### config.mk
export PLATFORM = ihp-sg13g2
export DESIGN_NAME = axi_lite_master
export DESIGN_NICKNAME = d
export VERILOG_FILES = /design/src/rtl/axi_lite_master.sv
export SDC_FILE = /design/constraint.sdc
export NUM_CORES = 1
export LEC_CHECK = 0
export ABC_CLOCK_PERIOD_IN_PS = 2000
export BUFFER_PORTS_ARGS = -buffer_cell sg13g2_buf_2
export CAP_MARGIN = 10
export CORE_MARGIN = 24
export CORE_UTILIZATION = 45
export DETAILED_ROUTE_END_ITERATION = 6
export GPL_TIMING_DRIVEN = 0
export MAX_ROUTING_LAYER = Metal4
export PLACE_DENSITY = 0.72
export SKIP_CTS_REPAIR_TIMING = 1
export SLEW_MARGIN = 30
export SYNTH_ARGS = -nofsm -noshare
export SYNTH_HDL_FRONTEND = slang
export SYNTH_SLANG_ARGS = --single-unit
export TNS_END_PERCENT = 50
### constraint.sdc
create_clock -name clk -period 2 [get_ports clk]
set_input_delay 0.2 -clock clk [delete_from_list [all_inputs] [get_ports clk]]
set_output_delay 0.2 -clock clk [all_outputs]
set_load 0.005 [all_outputs]
### src/rtl/axi_lite_master.sv
`timescale 1ns/1ps
`default_nettype none
// ============================================================================
//  Module   : axi_lite_master
//  Purpose  : Turns single commands into AXI4-Lite read or write
//             transactions. The master waits for each channel handshake,
//             checks every wait against a timeout, and returns one response
//             per command.
//  Revision : 1.0 - initial release
// ----------------------------------------------------------------------------
//  Ports
//    clk, rst_n          : clock (rising edge); asynchronous active-low reset
//    cmd_*               : command request (valid/ready, write, addr, wdata,
//                          wstrb)
//    rsp_*               : transaction result (valid/ready, rdata, resp)
//    aw*, w*, b*         : AXI4-Lite write address, write data and write
//                          response channels
//    ar*, r*             : AXI4-Lite read address and read data channels
//  Parameter
//    TIMEOUT_CYCLES      : number of cycles allowed for each channel wait.
//                          A value of 0 disables the timeout.
// ============================================================================
module axi_lite_master #(
  parameter int unsigned TIMEOUT_CYCLES = 1024
) (
  input  logic        clk,
  input  logic        rst_n,
  // command interface
  input  logic        cmd_valid,
  output logic        cmd_ready,
  input  logic        cmd_write,
  input  logic [31:0] cmd_addr,
  input  logic [31:0] cmd_wdata,
  input  logic [3:0]  cmd_wstrb,
  // response interface
  output logic        rsp_valid,
  input  logic        rsp_ready,
  output logic [31:0] rsp_rdata,
  output logic [1:0]  rsp_resp,
  // write address channel
  output logic [31:0] awaddr,
  output logic [2:0]  awprot,
  output logic        awvalid,
  input  logic        awready,
  // write data channel
  output logic [31:0] wdata,
  output logic [3:0]  wstrb,
  output logic        wvalid,
  input  logic        wready,
  // write response channel
  input  logic [1:0]  bresp,
  input  logic        bvalid,
  output logic        bready,
  // read address channel
  output logic [31:0] araddr,
  output logic [2:0]  arprot,
  output logic        arvalid,
  input  logic        arready,
  // read data channel
  input  logic [31:0] rdata,
  input  logic [1:0]  rresp,
  input  logic        rvalid,
  output logic        rready
);

  localparam logic [2:0] ST_IDLE         = 3'd0;
  localparam logic [2:0] ST_WR_ADDR_DATA = 3'd1;
  localparam logic [2:0] ST_WR_RESP      = 3'd2;
  localparam logic [2:0] ST_RD_ADDR      = 3'd3;
  localparam logic [2:0] ST_RD_DATA      = 3'd4;
  localparam logic [2:0] ST_RESP         = 3'd5;

  localparam logic [1:0] RESP_TIMEOUT = 2'b11;

  logic [2:0]  r_state;
  logic [2:0]  w_state_nxt;
  logic [31:0] r_wait_cnt;
  logic [31:0] w_wait_cnt_nxt;

  logic        w_cmd_ready_nxt;
  logic        w_rsp_valid_nxt;
  logic [31:0] w_rsp_rdata_nxt;
  logic [1:0]  w_rsp_resp_nxt;
  logic [31:0] w_awaddr_nxt;
  logic        w_awvalid_nxt;
  logic [31:0] w_wdata_nxt;
  logic [3:0]  w_wstrb_nxt;
  logic        w_wvalid_nxt;
  logic        w_bready_nxt;
  logic [31:0] w_araddr_nxt;
  logic        w_arvalid_nxt;
  logic        w_rready_nxt;

  logic w_timeout;
  logic w_aw_ok;
  logic w_w_ok;
  logic w_in_wait;

  assign awprot = 3'b000;
  assign arprot = 3'b000;

  // The counter is cleared on entry, so the value TIMEOUT_CYCLES-1 marks the
  // last allowed cycle. The outputs drop at the edge that ends that cycle,
  // which keeps each valid/ready high for exactly TIMEOUT_CYCLES cycles.
  assign w_timeout = (TIMEOUT_CYCLES != 32'd0) &&
                     (r_wait_cnt == (TIMEOUT_CYCLES - 32'd1));

  // A channel is finished when its valid has already dropped or when it
  // completes its handshake in this cycle.
  assign w_aw_ok = !awvalid || awready;
  assign w_w_ok  = !wvalid  || wready;

  assign w_in_wait = (r_state == ST_WR_ADDR_DATA) || (r_state == ST_WR_RESP) ||
                     (r_state == ST_RD_ADDR)      || (r_state == ST_RD_DATA);

  // State and output registers
  always_ff @(posedge clk or negedge rst_n) begin
    if (!rst_n) begin
      r_state    <= ST_IDLE;
      r_wait_cnt <= '0;
      cmd_ready  <= 1'b1;
      rsp_valid  <= 1'b0;
      rsp_rdata  <= '0;
      rsp_resp   <= '0;
      awaddr     <= '0;
      awvalid    <= 1'b0;
      wdata      <= '0;
      wstrb      <= '0;
      wvalid     <= 1'b0;
      bready     <= 1'b0;
      araddr     <= '0;
      arvalid    <= 1'b0;
      rready     <= 1'b0;
    end else begin
      r_state    <= w_state_nxt;
      r_wait_cnt <= w_wait_cnt_nxt;
      cmd_ready  <= w_cmd_ready_nxt;
      rsp_valid  <= w_rsp_valid_nxt;
      rsp_rdata  <= w_rsp_rdata_nxt;
      rsp_resp   <= w_rsp_resp_nxt;
      awaddr     <= w_awaddr_nxt;
      awvalid    <= w_awvalid_nxt;
      wdata      <= w_wdata_nxt;
      wstrb      <= w_wstrb_nxt;
      wvalid     <= w_wvalid_nxt;
      bready     <= w_bready_nxt;
      araddr     <= w_araddr_nxt;
      arvalid    <= w_arvalid_nxt;
      rready     <= w_rready_nxt;
    end
  end

  // Next-state logic. A handshake is always tested before the timeout.
  always_comb begin
    w_state_nxt = r_state;
    case (r_state)
      ST_IDLE: begin
        if (cmd_valid && cmd_ready) begin
          w_state_nxt = cmd_write ? ST_WR_ADDR_DATA : ST_RD_ADDR;
        end
      end
      ST_WR_ADDR_DATA: begin
        if (w_aw_ok && w_w_ok) begin
          w_state_nxt = ST_WR_RESP;
        end else if (w_timeout) begin
          w_state_nxt = ST_RESP;
        end
      end
      ST_WR_RESP: begin
        if (bvalid || w_timeout) begin
          w_state_nxt = ST_RESP;
        end
      end
      ST_RD_ADDR: begin
        if (arready) begin
          w_state_nxt = ST_RD_DATA;
        end else if (w_timeout) begin
          w_state_nxt = ST_RESP;
        end
      end
      ST_RD_DATA: begin
        if (rvalid || w_timeout) begin
          w_state_nxt = ST_RESP;
        end
      end
      ST_RESP: begin
        if (rsp_ready) begin
          w_state_nxt = ST_IDLE;
        end
      end
      default: w_state_nxt = ST_IDLE;
    endcase
  end

  // Output logic. It computes the next value of every registered output.
  always_comb begin
    w_rsp_rdata_nxt = rsp_rdata;
    w_rsp_resp_nxt  = rsp_resp;
    w_awaddr_nxt    = awaddr;
    w_wdata_nxt     = wdata;
    w_wstrb_nxt     = wstrb;
    w_araddr_nxt    = araddr;

    // These outputs depend only on the state being entered. A timeout goes
    // straight to RESP, so it clears all of them together.
    w_cmd_ready_nxt = (w_state_nxt == ST_IDLE);
    w_rsp_valid_nxt = (w_state_nxt == ST_RESP);
    w_bready_nxt    = (w_state_nxt == ST_WR_RESP);
    w_arvalid_nxt   = (w_state_nxt == ST_RD_ADDR);
    w_rready_nxt    = (w_state_nxt == ST_RD_DATA);

    // AW and W retire on their own handshakes, so each one holds its valid
    // only while it is still pending.
    w_awvalid_nxt = (w_state_nxt == ST_WR_ADDR_DATA) && awvalid && !awready;
    w_wvalid_nxt  = (w_state_nxt == ST_WR_ADDR_DATA) && wvalid  && !wready;

    if (w_state_nxt != r_state) begin
      w_wait_cnt_nxt = '0;
    end else if (w_in_wait) begin
      w_wait_cnt_nxt = r_wait_cnt + 32'd1;
    end else begin
      w_wait_cnt_nxt = r_wait_cnt;
    end

    case (r_state)
      ST_IDLE: begin
        if (cmd_valid && cmd_ready) begin
          if (cmd_write) begin
            w_awaddr_nxt  = cmd_addr;
            w_wdata_nxt   = cmd_wdata;
            w_wstrb_nxt   = cmd_wstrb;
            w_awvalid_nxt = 1'b1;
            w_wvalid_nxt  = 1'b1;
          end else begin
            w_araddr_nxt  = cmd_addr;
          end
        end
      end
      ST_WR_ADDR_DATA: begin
        if (w_state_nxt == ST_RESP) begin
          w_rsp_rdata_nxt = '0;
          w_rsp_resp_nxt  = RESP_TIMEOUT;
        end
      end
      ST_WR_RESP: begin
        if (bvalid) begin
          w_rsp_rdata_nxt = '0;
          w_rsp_resp_nxt  = bresp;
        end else if (w_timeout) begin
          w_rsp_rdata_nxt = '0;
          w_rsp_resp_nxt  = RESP_TIMEOUT;
        end
      end
      ST_RD_ADDR: begin
        if (!arready && w_timeout) begin
          w_rsp_rdata_nxt = '0;
          w_rsp_resp_nxt  = RESP_TIMEOUT;
        end
      end
      ST_RD_DATA: begin
        if (rvalid) begin
          w_rsp_rdata_nxt = rdata;
          w_rsp_resp_nxt  = rresp;
        end else if (w_timeout) begin
          w_rsp_rdata_nxt = '0;
          w_rsp_resp_nxt  = RESP_TIMEOUT;
        end
      end
      default: begin
      end
    endcase
  end

endmodule
`default_nettype wire

==> results of run 1 <==
## stage by stage
step	setup slack [ps]	area [µm²]	setup TNS, ps	hold slack, ps
2_1_floorplan	369	14000	0	284
4_1_cts	-333	18300	-7420	-34.9
5_1_grt	-69.0	19800	-1390	2.74
6_report	52.4	19800	0	2.61
3_5_place_dp	-321	16700	-7090	288
3_3_place_gp	-633	16300	-100030	286
## worst min-delay path by stage
stage	start	slack, ps	cells past startpoint	to
after floorplan	rsp_rdata[0]	280	2	rsp_rdata[0]
after global placement	rsp_rdata[16]	290	2	rsp_rdata[16]
after detailed placement	rsp_rdata[28]	290	2	rsp_rdata[28]
after CTS	rdata[26]	-30	3	rsp_rdata[26]
after global routing	cmd_wdata[22]	3	2	wdata[22]
final	rdata[3]	3	3	rsp_rdata[3]
## layout make-up
class | instances | area, µm²
Fill cell | 1341 | 10100
Sequential cell | 176 | 8620
Multi-Input combinational cell | 366 | 4530
Buffer | 43 | 572
Inverter | 44 | 240
Timing Repair Buffer | 403 | 4170
Tie cell | 6 | 43.5
Clock inverter | 16 | 87.1
Clock buffer | 49 | 1500
## where the power goes
group / total [mW] / switching, mW / internal [mW]
logic: 3.88 / 1.72 / 2.16
registers: 7.11 / 0.460 / 6.65
clock network: 3.54 / 1.14 / 2.40
total: 14.5 / 3.33 / 11.2
## critical path: stages, from the launching register on
cell	delay (ps)
sg13g2_dfrbpq_1	180
sg13g2_buf_8	80
sg13g2_nor4_2	130
sg13g2_nand4_1	190
sg13g2_or4_1	280
sg13g2_o21ai_1	150
sg13g2_buf_4	140
sg13g2_mux2_1	170
sg13g2_a22oi_1	130
sg13g2_buf_8	130
sg13g2_buf_16	80
sg13g2_buf_4	130
sg13g2_nor2_2	50
## Yosys cell counts (all sizes together), types with 4 or more instances
| cell | number |
|---|---|
| buf | 44 |
| nand4 | 10 |
| mux2 | 101 |
| or4 | 4 |
| dfrbpq | 176 |
| nand2 | 53 |
| nor3 | 5 |
| and2 | 8 |
| xor2 | 20 |
| nor2 | 45 |
| a21oi | 7 |
| o21ai | 45 |
| nand2b | 10 |
| and4 | 6 |
| inv | 44 |
| a221oi | 7 |
| nor4 | 7 |
| nand3 | 12 |
| xnor2 | 10 |
| nor2b | 9 |
## logic make-up after synthesis
family                    after synthesis  synth area share
AOI/OAI and AO/OA                      62            0.0438
xor gates and xnor gates               30            0.0312
buffers and inverters                  88            0.0598
DFF                                   176             0.618
muxes                                 101             0.131
other                                   1          0.000520
and+or+nand+nor                       173             0.116
## registers in the layout (all words and copies together), names as in the netlist
name,count
arvalid,1
wdata,32
rsp_resp,2
awvalid,1
rsp_valid,1
r_state,3
wvalid,1
cmd_ready,1
r_wait_cnt,32
wstrb,4
rready,1
awaddr,32
bready,1
rsp_rdata,32
araddr,32
## per-layer routing
metal | routed length, µm | up-vias | global-route usage
Metal1 | - | 3183 | -
Metal2 | 20400 | 2981 | 0.215
Metal3 | 14700 | 118 | 0.132
Metal4 | 850 | 0 | 0.00172
Metal5 | 0 | - | -
==> metrics.log, run 1 <==
[metrics] placer's final routability congestion estimate: approximately 0.77
[metrics] CTS Root Cell: sg13g2_buf_8
[metrics] destination of the critical timing path: r_wait_cnt[8]
[metrics] count of inserted antenna diode cells: 0
[metrics] arrival time of data at the critical path endpoint: 2200 ps
[metrics] leading cell types by total area after synthesis: sg13g2_dfrbpq_1 (62%), sg13g2_mux2_1 (13%), sg13g2_o21ai_1 (2.9%)
[metrics] number of global-route vias before repair: roughly 6300
[metrics] Area growth syn-to-layout: 41.7%
[metrics] Clock H-tree levels: 5
[metrics] largest voltage drop on the vdd net: 15.4 mV
[metrics] DRC violation total after the first TritonRoute iteration: 268
[metrics] leftover overflow at the end of global routing: 0
[metrics] die area: roughly 50000 µm²
[metrics] largest clock skew in the final design: 12.1 ps
[metrics] Avg Cell Area, Syn: 22.1 µm²
[metrics] ratio of routed vias to standard cells: 5.70
[metrics] Worst Setup End Kind: flip-flop
[metrics] register-to-register setup slack: 50 ps
[metrics] TritonCTS clock tree: done
[metrics] initial core utilization: 0.467
[metrics] worst-case headroom to the max-slew limit: 0.891
[metrics] flip-flop cell with the highest count after synthesis: sg13g2_dfrbpq_1
[metrics] number of antenna violations at the first check in global routing: 0
[metrics] global-route wire length before repair: 48100 µm
[metrics] worst-case clock buffer depth: 3
[metrics] highest fanout seen on the critical path: 8
[metrics] Max Freq: a little over 500 MHz
[metrics] result of the run: finished with violations
[metrics] post-detailed-placement half-perimeter wirelength: 26000 µm
[metrics] Horiz. Die Dim: ~220 µm
[metrics] number of iterations in the first detailed-routing pass: 4
[metrics] Layout Nets: 1203
[metrics] post-synthesis register bit count: 176
[metrics] count of final max-slew check failures: 0
[metrics] via total after detailed routing: roughly 6300
[metrics] cell area after synthesis: 14000 µm²
[metrics] type of origin of the critical path: flip-flop
[metrics] pins over their fanout limit: 1
[metrics] part of the cycle the worst path needs: 0.974
[metrics] clock sink count: 176
[metrics] worst path required time: 2250 ps
[metrics] standard-cell row count: 45
[metrics] cell count after placement: between 900 and 1000
[metrics] chip height: roughly 220 µm
[metrics] worst hold-check path type: input pin to flip-flop
[metrics] pin count of the biggest net entering global routing: 17
[metrics] leading area contributor after synthesis: sg13g2_dfrbpq_1
[metrics] most frequent standard cell in the layout excluding fill and tap cells: sg13g2_buf_2
[metrics] Antenna Nets Post-Route: 0
[metrics] Clock Latency Late Sink: 370 ps
[metrics] most used cells in the layout excluding fill and tap cells: sg13g2_buf_2 (263), sg13g2_dfrbpq_1 (176), sg13g2_mux2_1 (101), sg13g2_buf_1 (83), sg13g2_dlygate4sd3_1 (83)
[metrics] clock input transition at the sequential cells of the worst setup and hold paths: 30 ps
[metrics] number of cells in the finished layout apart from fillers: 1103
[metrics] pin slew with the least headroom to its limit: between 200 and 300 ps
[metrics] fin crit period: 1950 ps
[metrics] count of endpoints failing hold in the final timing report: 0
[metrics] Final Power: 14.5 mW
[metrics] Yosys Warn Count: 1
[metrics] worst r2r path cells: 12
[metrics] Tot GR Track Use: 0.118
[metrics] Crit. Startpoint: r_wait_cnt[25]
[metrics] number of well taps: 0
[metrics] IO Pins: 261
[metrics] Syn Inst Count: 631
[metrics] Final Routed Wirelength: 35900 µm
[metrics] sequential element share of the synthesized area: 0.618
[metrics] Pleak: 819 nW
[metrics] number of buffers created by CTS: 49
[metrics] Worst R2R End: r_wait_cnt[8]
[metrics] number of buffers inserted by port buffering: 254
[metrics] max capacitance violation total: 0
[metrics] fraction of final layout cells with drive strength greater than 1: 0.335
[metrics] Core Footprint: 29900 µm²
[metrics] fin util: 0.662
[metrics] RR Startpoint: r_wait_cnt[25]
[metrics] worst setup path class: flip-flop to flip-flop
[metrics] remaining routing DRC violations: 0
[metrics] violated checks: max-fanout violations
[metrics] number of distinct library cell variants in the gate-level netlist after synthesis: 34
[metrics] routed length per instance: 32.5 µm
[metrics] power per unit of standard cell area: around 730 nW/µm²
[metrics] final-report setup violation count: 0
[metrics] proportion of netlist area held by the largest area contributor: 0.618
No activity file was read; power rests on OpenSTA's default activity.
==> inputs of run 2 (changes only) <==
--- a/config.mk
+++ b/config.mk
@@ -6,14 +6,12 @@
 export NUM_CORES = 1
 export LEC_CHECK = 0
 export ABC_CLOCK_PERIOD_IN_PS = 2000
-export BUFFER_PORTS_ARGS = -buffer_cell sg13g2_buf_2
 export CAP_MARGIN = 10
 export CORE_MARGIN = 24
 export CORE_UTILIZATION = 45
 export DETAILED_ROUTE_END_ITERATION = 6
+export DONT_BUFFER_PORTS = 1
 export GPL_TIMING_DRIVEN = 0
-export MAX_ROUTING_LAYER = Metal4
-export PLACE_DENSITY = 0.72
 export SKIP_CTS_REPAIR_TIMING = 1
 export SLEW_MARGIN = 30
 export SYNTH_ARGS = -nofsm -noshare
==> metrics.log, run 2 (synthesis gave the netlist of run 1 again) <==
[metrics] fin util: 0.586
[metrics] Antenna Nets Post-Route: 0
[metrics] result of the run: finished with violations
[metrics] number of buffers created by CTS: 49
[metrics] worst setup path class: flip-flop to flip-flop
[metrics] most frequent standard cell in the layout excluding fill and tap cells: sg13g2_dfrbpq_1
[metrics] leftover overflow at the end of global routing: 0
[metrics] placer's final routability congestion estimate: 0.607
[metrics] via total after detailed routing: 5508
[metrics] worst-case clock buffer depth: 3
[metrics] power per unit of standard cell area: between 700 and 800 nW/µm²
[metrics] fraction of final layout cells with drive strength greater than 1: 0.135
[metrics] post-detailed-placement half-perimeter wirelength: 23000 µm
[metrics] Worst Setup End Kind: flip-flop
[metrics] number of buffers inserted by port buffering: 0
[metrics] number of well taps: 0
[metrics] die area: approximately 50000 µm²
[metrics] Max Freq: about 500 MHz
[metrics] final-report setup violation count: 0
[metrics] Area growth syn-to-layout: 25.5%
[metrics] chip height: 224 µm
[metrics] Tot GR Track Use: 0.0771
[metrics] ratio of routed vias to standard cells: 6.60
[metrics] worst setup margin: 35.7 ps
[metrics] DRC violation total after the first TritonRoute iteration: ~320
[metrics] setup slack at placement: -343 ps
[metrics] total of fill cells in the finished design: approximately 1400
[metrics] standard-cell row count: 45
[metrics] most used cells in the layout excluding fill and tap cells: sg13g2_dfrbpq_1 (176), sg13g2_mux2_1 (101), sg13g2_dlygate4sd3_1 (100), sg13g2_inv_1 (60), sg13g2_nand2_1 (53)
[metrics] clock input transition at the sequential cells of the worst setup and hold paths: 30 ps
[metrics] number of iterations in the first detailed-routing pass: 4
[metrics] Clock H-tree levels: 5
[metrics] arrival time of data at the critical path endpoint: between 2000 and 2500 ps
[metrics] remaining routing DRC violations: 0
[metrics] largest voltage drop on the vdd net: 11.6 mV
[metrics] number of antenna violations at the first check in global routing: 0
[metrics] routed length per instance: a little under 40 µm
[metrics] pin slew with the least headroom to its limit: 319 ps
[metrics] count of endpoints failing hold in the final timing report: 13
[metrics] Pleak: 940 nW
[metrics] Horiz. Die Dim: 224 µm
[metrics] pin count of the biggest net entering global routing: about 180
[metrics] violated checks: negative hold slack, max-fanout violations
[metrics] max capacitance violation total: 0
[metrics] WHS: -21.9 ps
[metrics] global-route wire length before repair: 43300 µm
[metrics] worst-case headroom to the max-slew limit: 0.873
[metrics] fin crit period: between 1500 and 2000 ps
[metrics] Clock Latency Late Sink: 380 ps
[metrics] Final Routed Wirelength: 32700 µm
[metrics] TritonCTS clock tree: done
[metrics] pins over their fanout limit: 1
[metrics] type of origin of the critical path: flip-flop
[metrics] count of final max-slew check failures: 0
[metrics] count of inserted antenna diode cells: 0
[metrics] IO Pins: 261
[metrics] number of cells in the finished layout apart from fillers: about 840
[metrics] clock sink count: 176
[metrics] Layout Nets: 935
[metrics] cell count after placement: roughly 660
[metrics] worst path required time: 2240 ps
[metrics] largest clock skew in the final design: 14.6 ps
[metrics] worst hold-check path type: input pin to asynchronous set/reset pin
[metrics] highest fanout seen on the critical path: 8
[metrics] CTS Root Cell: sg13g2_buf_8
[metrics] number of global-route vias before repair: 5236
[metrics] initial core utilization: 0.467
[metrics] part of the cycle the worst path needs: 0.982
[metrics] Core Footprint: 29900 µm²
==> run 2: cell types whose count changed in the layout (fill, tap and decap cells not counted), sizes merged <==
cell / change
buf: -285
dlygate4sd3: +17
==> run 2: per-layer routing <==
layer,track usage,vias to the layer above,routed length [µm]
Metal1,-,2660,-
Metal2,0.193,2706,18300
Metal3,0.121,142,13600
Metal4,0.00190,0,849
Metal5,0,-,0
==> run 2: worst paths after layout <==
check                               start        endpoint  slack [ps]  cells past startpoint
setup reg to reg           r_wait_cnt[26]    rsp_rdata[2]          40                     11
setup / recovery           r_wait_cnt[26]    rsp_rdata[2]          40                     11
min in group clk                 rresp[1]     rsp_resp[1]          80                      2
max in group asynchronous           rst_n     rsp_resp[1]        1900                      0
hold reg to reg              rsp_rdata[4]    rsp_rdata[4]         320                      2
hold / removal                      rst_n  r_wait_cnt[11]         -20                      0
==> run 2: metrics by stage <==
step / TNS, ps / area, µm² / total power, mW
floorplan: 0 / 14000 / 8.97
global placement: 0 / 14000 / 9.67
detailed placement: -7880 / 14200 / 9.83
CTS: -8400 / 15700 / 13.4
global route: -2340 / 17500 / 14.1
finish: 0 / 17500 / 13.6
==> run 2: final cells by class <==
| cell class | instances | area [µm²] | area share |
|---|---|---|---|
| plain buffers | 43 | 572 | 0.0326 |
| clock buffers | 49 | 1500 | 0.0859 |
| clock inverters | 16 | 87.1 | 0.00497 |
| inverters | 44 | 240 | 0.0137 |
| multi-input cells | 366 | 4520 | 0.258 |
| flip-flops and latches | 176 | 8620 | 0.492 |
| tie cells | 6 | 43.5 | 0.00249 |
| repair buffers | 135 | 1920 | 0.110 |
==> run 2: power breakdown <==
group | switching [mW] | internal [mW]
registers | 0.843 | 6.66
logic | 1.06 | 1.48
clock network | 1.16 | 2.40
==> run 2: critical path: stages (launching register included) <==
cell and delay (ps):
sg13g2_dfrbpq_1 220, sg13g2_nor4_1 210, sg13g2_nand4_1 160, sg13g2_buf_2 120
sg13g2_buf_1 70, sg13g2_or4_1 270, sg13g2_o21ai_1 80, sg13g2_a221oi_1 160
sg13g2_nor2_2 200, sg13g2_buf_8 130, sg13g2_buf_2 120, sg13g2_o21ai_1 90
